**src/rtl/lsq_pkg.sv**
```systemverilog
// LSQ shared package: sizes, status and bus encodings, entry
// layout and the load alignment/extension helper.
package lsq_pkg;

   localparam int XLEN        = 32;
   localparam int PREG_NUMBER = 64;
   localparam int LSQ_DEPTH   = 8;
   localparam int PW          = $clog2(PREG_NUMBER);
   localparam int IW          = $clog2(LSQ_DEPTH);

   typedef enum logic [1:0] {
      FULL_NONE = 2'd0,
      ONE_LEFT  = 2'd1,
      FULL      = 2'd2
   } STRUCTURE_FULL;

   localparam logic [1:0] BUS_NONE  = 2'd0;
   localparam logic [1:0] BUS_LOAD  = 2'd1;
   localparam logic [1:0] BUS_STORE = 2'd2;

   localparam logic [1:0] SIZE_BYTE = 2'd0;
   localparam logic [1:0] SIZE_HALF = 2'd1;
   localparam logic [1:0] SIZE_WORD = 2'd2;

   localparam logic [6:0] OP_LOAD  = 7'b0000011;
   localparam logic [6:0] OP_STORE = 7'b0100011;

   typedef struct packed {
      logic            valid;
      logic            is_store;
      logic [2:0]      funct;
      logic [PW-1:0]   dest;
      logic            addr_valid;
      logic [XLEN-1:0] addr;
      logic [XLEN-1:0] data;
      logic            done;
      logic            retired;
   } lsq_entry_t;

   // Pick the addressed bytes out of the 64-bit beat and extend.
   function automatic logic [XLEN-1:0] load_align(
      input logic [63:0] raw,
      input logic [2:0]  off,
      input logic [2:0]  funct
   );
      logic [XLEN-1:0] w;
      logic [XLEN-1:0] r;
      w = XLEN'(raw >> {off, 3'b000});
      unique case (funct[1:0])
         SIZE_BYTE: r = funct[2] ?
            {{(XLEN-8){1'b0}}, w[7:0]} :
            {{(XLEN-8){w[7]}}, w[7:0]};
         SIZE_HALF: r = funct[2] ?
            {{(XLEN-16){1'b0}}, w[15:0]} :
            {{(XLEN-16){w[15]}}, w[15:0]};
         default:   r = w;
      endcase
      return r;
   endfunction

endpackage

```
**src/rtl/lsq.sv**
```systemverilog
// Load/store queue: circular buffer, in-order memory issue from
// the head with one outstanding request, CDB completion port.
module lsq
   import lsq_pkg::*;
(
   input  logic                      clk,
   input  logic                      reset,
   input  logic [1:0]                dispatch_mem_en_i,
   input  logic [1:0][2:0]           mem_funct_i,
   input  logic [1:0][6:0]           opcode_dispatch_i,
   input  logic [1:0][PW-1:0]        dispatch_dest_reg_i,
   input  logic                      execute_en_i,
   input  logic [XLEN-1:0]           opa,
   input  logic [XLEN-1:0]           opb,
   input  logic [XLEN-1:0]           rs2_value_i,
   input  logic [PW-1:0]             dest_reg_i,
   input  logic [1:0]                retire_mem_en_i,
   input  logic [1:0]                branch_recover_i,
   input  logic                      complete_en_i,
   output STRUCTURE_FULL             lsq_full,
   output logic                      ready_o,
   output logic                      done_o,
   output logic                      regfile_wr_en_o,
   output logic [PW-1:0]             dest_reg_o,
   output logic [XLEN-1:0]           result_o,
   input  logic                      mem_valid_i,
   input  logic [63:0]               mem_data_i,
   input  logic [3:0]                mem_response_i,
   input  logic [3:0]                mem_tag_i,
   output logic [XLEN-1:0]           mem_address_o,
   output logic [1:0]                mem_command_o,
   output logic [63:0]               mem_wdata_o,
   output logic [2:0]                mem_size_o,
   output logic [XLEN-1:0]           debug_store_data,
   output logic [XLEN-1:0]           debug_store_address
);

   lsq_entry_t      q [LSQ_DEPTH];
   logic [IW:0]     head, tail;
   logic            load_wait, load_have;
   logic [3:0]      load_tag;
   logic [XLEN-1:0] load_result;

   logic [IW:0]     count, free_slots, n_ret;
   logic [IW:0]     alloc_cnt, free_cnt;
   logic [IW-1:0]   hi, hi1, ti, p;
   logic [IW-1:0]   exec_idx, st_idx;
   logic [LSQ_DEPTH-1:0] ret_mark;
   logic [1:0]      ret_cnt, marked;
   logic            exec_hit, st_hit, flush;
   logic            a0, a1, ld_issue, st_issue;
   logic            accept, ld_return;
   logic            cmp_load, cmp_store;
   logic            head_ret, free0, free1;
   lsq_entry_t      h;
   logic            unused_ok;

   assign unused_ok = ^dest_reg_i;

   assign flush      = branch_recover_i != 2'b00;
   assign count      = tail - head;
   assign free_slots = (IW+1)'(LSQ_DEPTH) - count;
   assign hi         = head[IW-1:0];
   assign hi1        = hi + IW'(1);
   assign ti         = tail[IW-1:0];
   assign h          = q[hi];
   assign ret_cnt    = {1'b0, retire_mem_en_i[0]} +
                       {1'b0, retire_mem_en_i[1]};

   always_comb begin
      lsq_full = FULL_NONE;
      if (free_slots == '0)
         lsq_full = FULL;
      else if (free_slots == (IW+1)'(1))
         lsq_full = ONE_LEFT;
   end

   // Walk oldest-first: retire marking, exec target, store completion.
   always_comb begin
      ret_mark = '0;
      marked   = '0;
      n_ret    = '0;
      exec_hit = 1'b0;
      exec_idx = '0;
      st_hit   = 1'b0;
      st_idx   = '0;
      p        = '0;
      for (int i = 0; i < LSQ_DEPTH; i++) begin
         p = hi + IW'(i);
         if (q[p].valid) begin
            if (!q[p].retired && marked < ret_cnt) begin
               ret_mark[p] = 1'b1;
               marked      = marked + 2'd1;
            end
            if (q[p].retired || ret_mark[p])
               n_ret = n_ret + (IW+1)'(1);
            if (!exec_hit && !q[p].addr_valid) begin
               exec_hit = 1'b1;
               exec_idx = p;
            end
            if (!st_hit && q[p].is_store &&
                q[p].addr_valid && !q[p].done) begin
               st_hit = 1'b1;
               st_idx = p;
            end
         end
      end
   end

   assign a0 = dispatch_mem_en_i[0] && free_slots != '0 && !flush;
   assign a1 = dispatch_mem_en_i[1] && !flush &&
               free_slots > (IW+1)'(a0);
   assign alloc_cnt = (IW+1)'(a0) + (IW+1)'(a1);

   assign ld_issue = mem_valid_i && h.valid && !h.is_store &&
                     h.addr_valid && !h.done &&
                     !load_wait && !load_have;
   assign st_issue = mem_valid_i && h.valid && h.is_store &&
                     h.addr_valid && h.retired;
   assign accept   = (ld_issue || st_issue) && mem_response_i != 4'd0;
   assign ld_return = load_wait && load_tag != 4'd0 &&
                      mem_tag_i == load_tag;

   always_comb begin
      mem_command_o = BUS_NONE;
      mem_address_o = '0;
      mem_size_o    = '0;
      mem_wdata_o   = '0;
      if (ld_issue || st_issue) begin
         mem_command_o = ld_issue ? BUS_LOAD : BUS_STORE;
         mem_address_o = {h.addr[XLEN-1:3], 3'b000};
         mem_size_o    = {1'b0, h.funct[1:0]};
      end
      if (st_issue)
         mem_wdata_o = 64'(h.data) << {h.addr[2:0], 3'b000};
   end

   assign ready_o         = exec_hit;
   assign done_o          = load_have || st_hit;
   assign regfile_wr_en_o = load_have;
   assign dest_reg_o      = load_have ? h.dest :
                            st_hit ? q[st_idx].dest : '0;
   assign result_o        = load_have ? load_result : '0;
   assign cmp_load        = load_have && complete_en_i;
   assign cmp_store       = !load_have && st_hit && complete_en_i;

   assign head_ret = h.retired || ret_mark[hi];
   assign free0 = h.valid && ((st_issue && accept) ||
                  (!h.is_store && h.done && head_ret));
   assign free1 = free0 && q[hi1].valid && !q[hi1].is_store &&
                  q[hi1].done && (q[hi1].retired || ret_mark[hi1]);
   assign free_cnt = (IW+1)'(free0) + (IW+1)'(free1);

   always_ff @(posedge clk) begin
      if (reset) begin
         for (int i = 0; i < LSQ_DEPTH; i++)
            q[i] <= '0;
         head                <= '0;
         tail                <= '0;
         load_wait           <= 1'b0;
         load_have           <= 1'b0;
         load_tag            <= '0;
         load_result         <= '0;
         debug_store_data    <= '0;
         debug_store_address <= '0;
      end else begin
         for (int i = 0; i < LSQ_DEPTH; i++) begin
            if (ret_mark[i])
               q[i].retired <= 1'b1;
            if (flush && !(q[i].retired || ret_mark[i]))
               q[i].valid <= 1'b0;
         end
         if (execute_en_i && exec_hit && !flush) begin
            q[exec_idx].addr_valid <= 1'b1;
            q[exec_idx].addr       <= opa + opb;
            q[exec_idx].data       <= rs2_value_i;
         end
         if (cmp_load)
            q[hi].done <= 1'b1;
         if (cmp_store)
            q[st_idx].done <= 1'b1;
         if (free0)
            q[hi].valid <= 1'b0;
         if (free1)
            q[hi1].valid <= 1'b0;
         if (a0)
            q[ti] <= '{1'b1,
               opcode_dispatch_i[0] == OP_STORE,
               mem_funct_i[0], dispatch_dest_reg_i[0],
               1'b0, '0, '0, 1'b0, 1'b0};
         if (a1)
            q[ti + IW'(a0)] <= '{1'b1,
               opcode_dispatch_i[1] == OP_STORE,
               mem_funct_i[1], dispatch_dest_reg_i[1],
               1'b0, '0, '0, 1'b0, 1'b0};

         if (ld_issue && accept) begin
            load_wait <= 1'b1;
            load_tag  <= mem_response_i;
         end
         if (ld_return) begin
            load_wait   <= 1'b0;
            load_have   <= 1'b1;
            load_result <= load_align(mem_data_i,
                              h.addr[2:0], h.funct);
         end
         if (cmp_load)
            load_have <= 1'b0;
         // A squashed head load must not pick up its late data.
         if (flush && !head_ret) begin
            load_wait <= 1'b0;
            load_have <= 1'b0;
         end
         if (st_issue && accept) begin
            debug_store_data    <= h.data;
            debug_store_address <= h.addr;
         end

         head <= head + free_cnt;
         tail <= flush ? head + n_ret : tail + alloc_cnt;
      end
   end

endmodule

```
**config.mk**
```make
export PLATFORM = ihp-sg13g2
export DESIGN_NAME = lsq
export DESIGN_NICKNAME = d
export VERILOG_FILES = /design/src/rtl/lsq_pkg.sv /design/src/rtl/lsq.sv
export SDC_FILE = /design/constraint.sdc
export NUM_CORES = 2
export LEC_CHECK = 0
export ABC_AREA = 1
export ABC_CLOCK_PERIOD_IN_PS = 3970
export BUFFER_PORTS_ARGS = -buffer_cell sg13g2_buf_2
export CORE_MARGIN = 20
export CORE_UTILIZATION = 54
export CTS_CLUSTER_SIZE = 5
export DETAILED_ROUTE_END_ITERATION = 8
export GPL_TIMING_DRIVEN = 0
export PLACE_DENSITY = 0.87
export RECOVER_POWER = 25
export SLEW_MARGIN = 20
export SYNTH_ARGS = -nofsm -noshare
export SYNTH_HDL_FRONTEND = slang
export SYNTH_SLANG_ARGS = --single-unit
```
**constraint.sdc**
```tcl
create_clock -name clk -period 3.97 [get_ports clk]
set_clock_uncertainty 0.15 [all_clocks]
set_input_delay 0.794 -clock clk [delete_from_list [all_inputs] [get_ports clk]]
set_output_delay 0.794 -clock clk [all_outputs]
set_load 0.01 [all_outputs]
```
==> impl_metrics.env <==
export IMPL_drv_fanout=1
export IMPL_min_path_type="flip-flop to flip-flop"
export IMPL_p_leak_uw=3.18
export IMPL_worstPathMaxFanout=6
export IMPL_power_density_mw_per_mm2=216
export IMPL_io_pins=425
export IMPL_min_period_over_period_pct=139
export IMPL_clock_latency_ps=420
export IMPL_grt_max_degree=17
export IMPL_core_area_mm2=0.137
export IMPL_synth_avg_cell_area_um2=13.7
export IMPL_io_buffer_count=362
export IMPL_maxSlewViolCount=0
export IMPL_drt_iter0_drc=10700
export IMPL_grt_pass1_wl_mm=420
export IMPL_hpwl_mm=196
export IMPL_startpoint_type="flip-flop"
export IMPL_finalWeightedCongestion=0.617
export IMPL_worstPathBufferInverterCount=17
export IMPL_final_area_mm2=0.102
export IMPL_crit_slowest_cell="o21ai_1"
export IMPL_drive_gt1_share_pct=15.7
export IMPL_cts_made_buffers=196
export IMPL_cts_clk_slew_worst_paths_ps=20
export IMPL_ctsHtreeMaxLevel=5
export IMPL_layout_setup_ws_ps=-1540
export IMPL_nWellTaps=0
export IMPL_routed_wl_mm=340
export IMPL_vdd_drop_max_v=0.00834
export IMPL_final_cells=7427
export IMPL_ys_warnings_count=1
export IMPL_drv_cap=0
export IMPL_dieWidth_um=413
export IMPL_detailed_place_area_mm2=0.0861
export IMPL_worst_pin_slew_ps=578
export IMPL_synthCells=5473
export IMPL_critPathCaptureType="output port"
export IMPL_area_growth_pct=36.4
export IMPL_setup_viol=700
export IMPL_cts_root_buf="buf_16"
export IMPL_die_h_um=413
export IMPL_diodes=0
export IMPL_max_freq_ghz=0.181
export IMPL_finalHoldViolCount=0
export IMPL_layout_commonest_cell="nand2_1"
export IMPL_first_global_vias=48800
export IMPL_drt_pass1_iterations=7
export IMPL_layout_common_cells="1,110 x nand2_1, 800 x buf_1, 734 x tiehi, 733 x dfrbpq_1, 722 x o21ai_1"
export IMPL_drc_errors=0
export IMPL_cp_top_family="simple AND/OR/NAND/NOR gates"
export IMPL_path_common_cell="buf_16"
export IMPL_wire_per_inst_um=45.8
export IMPL_grt_ovfl_total=0
export IMPL_worst_ep_required_time_ps=3030
export IMPL_postRouteAntennaNets=0
export IMPL_synthDistinctLibCells=40
export IMPL_synth_area_mm2=0.0751
export IMPL_synth_seq_area_share_pct=47.9
export IMPL_synth_ff_type="dfrbpq_1"
export IMPL_die_area_mm2=0.170
export IMPL_ys_ff_latch=734
export IMPL_clockBufferDepth=4
export IMPL_dp_cells=6895
export IMPL_status="finished with violations"
export IMPL_violations="max-fanout violations, negative setup slack"
export IMPL_max_slew_margin_pct=77.0
export IMPL_avgViaCountPerCell=7.83
export IMPL_clock_sinks=734
export IMPL_arrival_ps=4570
export IMPL_post_route_min_period_ps=5510
export IMPL_rows=97
export IMPL_cpPeakStageDelay_ps=200
export IMPL_antenna_found_initial=2
export IMPL_cts_tree="built"
export IMPL_cts_hold_buf=0
export IMPL_start_util_pct=55.0
export IMPL_nets=7629
export IMPL_rsz0062_at_grt="yes"
export IMPL_worstSetupPathType="flip-flop to output port"
export IMPL_via_count=58100
export IMPL_grt_usage_pct=22.0
## per-layer routing
layer / wire [um] / track usage [%] / vias to the layer above
Metal3: 121000 / 30.8 / 9091
Metal5: 15000 / 1.68 / -
Metal4: 89400 / 10.6 / 1727
Metal2: 115000 / 47.6 / 25600
Metal1: - / - / 21800
## cells in the mapped netlist, types with 14 or more instances
library cell | count | area share (%)
a21oi_1 | 281 | 3.4
a21o_1 | 20 | 0.34
nor3_1 | 21 | 0.25
or2_1 | 17 | 0.21
nor2b_1 | 31 | 0.37
inv_1 | 588 | 4.3
o21ai_1 | 722 | 8.7
xnor2_1 | 34 | 0.66
and2_1 | 31 | 0.37
nand2_1 | 1198 | 12
mux2_1 | 20 | 0.48
xor2_1 | 14 | 0.27
a221oi_1 | 65 | 1.3
nand3_1 | 229 | 2.8
nand2b_1 | 69 | 0.83
nand4_1 | 22 | 0.32
dfrbpq_1 | 734 | 48
buf_1 | 443 | 4.3
a22oi_1 | 380 | 5.5
nand2_2 | 28 | 0.41
nor2_1 | 436 | 4.2
## worst paths after layout
| check | start | endpoint | slack [ps] | cells after the start |
|---|---|---|---|---|
| max reg2reg | head[0] | q[1][20] | -1040 | 50 |
| min reg2reg | debug_store_data[14] | debug_store_data[14] | 140 | 2 |
| min | debug_store_data[14] | debug_store_data[14] | 140 | 2 |
| max | head[0] | dest_reg_o[2] | -1540 | 41 |
## flip-flops by register name (all words and copies together) (netlist names)
register,flops
q,624
debug_store_address,32
debug_store_data,32
load_result,32
head,4
load_tag,4
tail,4
load_wait,1
regfile_wr_en_o,1
## where the power goes
part | switching (uW) | internal [uW]
Clock | 3360 | 7650
Combinational | 754 | 330
Sequential | 12.0 | 10100
## worst min-delay path, delay by kind of cell (launching register included)
| family | cells | cell delay [ps] |
|---|---|---|
| DFF | 1 | 170 |
| AOI/OAI and AO/OA | 1 | 50 |
| buffers and inverters | 1 | 30 |
## layout make-up
type	count	area, um2
flip-flops and latches	734	36000
fillers	4739	34100
multi-input cells	3659	32700
repair buffers	1018	10600
clock buffers	212	9500
tie cells	738	5360
plain buffers	464	4750
inverters	601	3510
clock inverters	1	5.44
## stage by stage
step	setup WS, ps	total power (uW)	setup TNS, ps	util [%]	hold slack [ps]
3_5_place_dp	-2290	10900	-951700	63.0	130
6_report	-1540	22200	-414500	75.0	143
5_1_grt	-1690	22300	-484500	75.0	154
4_1_cts	-1030	21500	-11320	72.9	137
3_3_place_gp	-1050	10800	-95680	61.3	127
2_1_floorplan	5.38	10600	0	-	116
## cells by family (layout without fill, tap and decap cells)
logic type / Yosys count / after routing / synth area share (%)
compound gates: 1471 / 1471 / 19.3
xor+xnor: 48 / 48 / 0.928
buf+inv: 1078 / 2296 / 9.45
flops: 734 / 734 / 47.9
mux: 20 / 20 / 0.483
other cells: 2 / 738 / 0.0193
simple gates: 2120 / 2120 / 22.0
## repair_timing
| action | 4_1_cts | 5_1_grt |
|---|---|---|
| endpoints found under the setup margin | 813 | 649 |
| setup buffers | 233 | 122 |
| gates resized for setup | 500 | 441 |
| pin swaps | 80 | 93 |
Power figures use the tool's default switching activity.
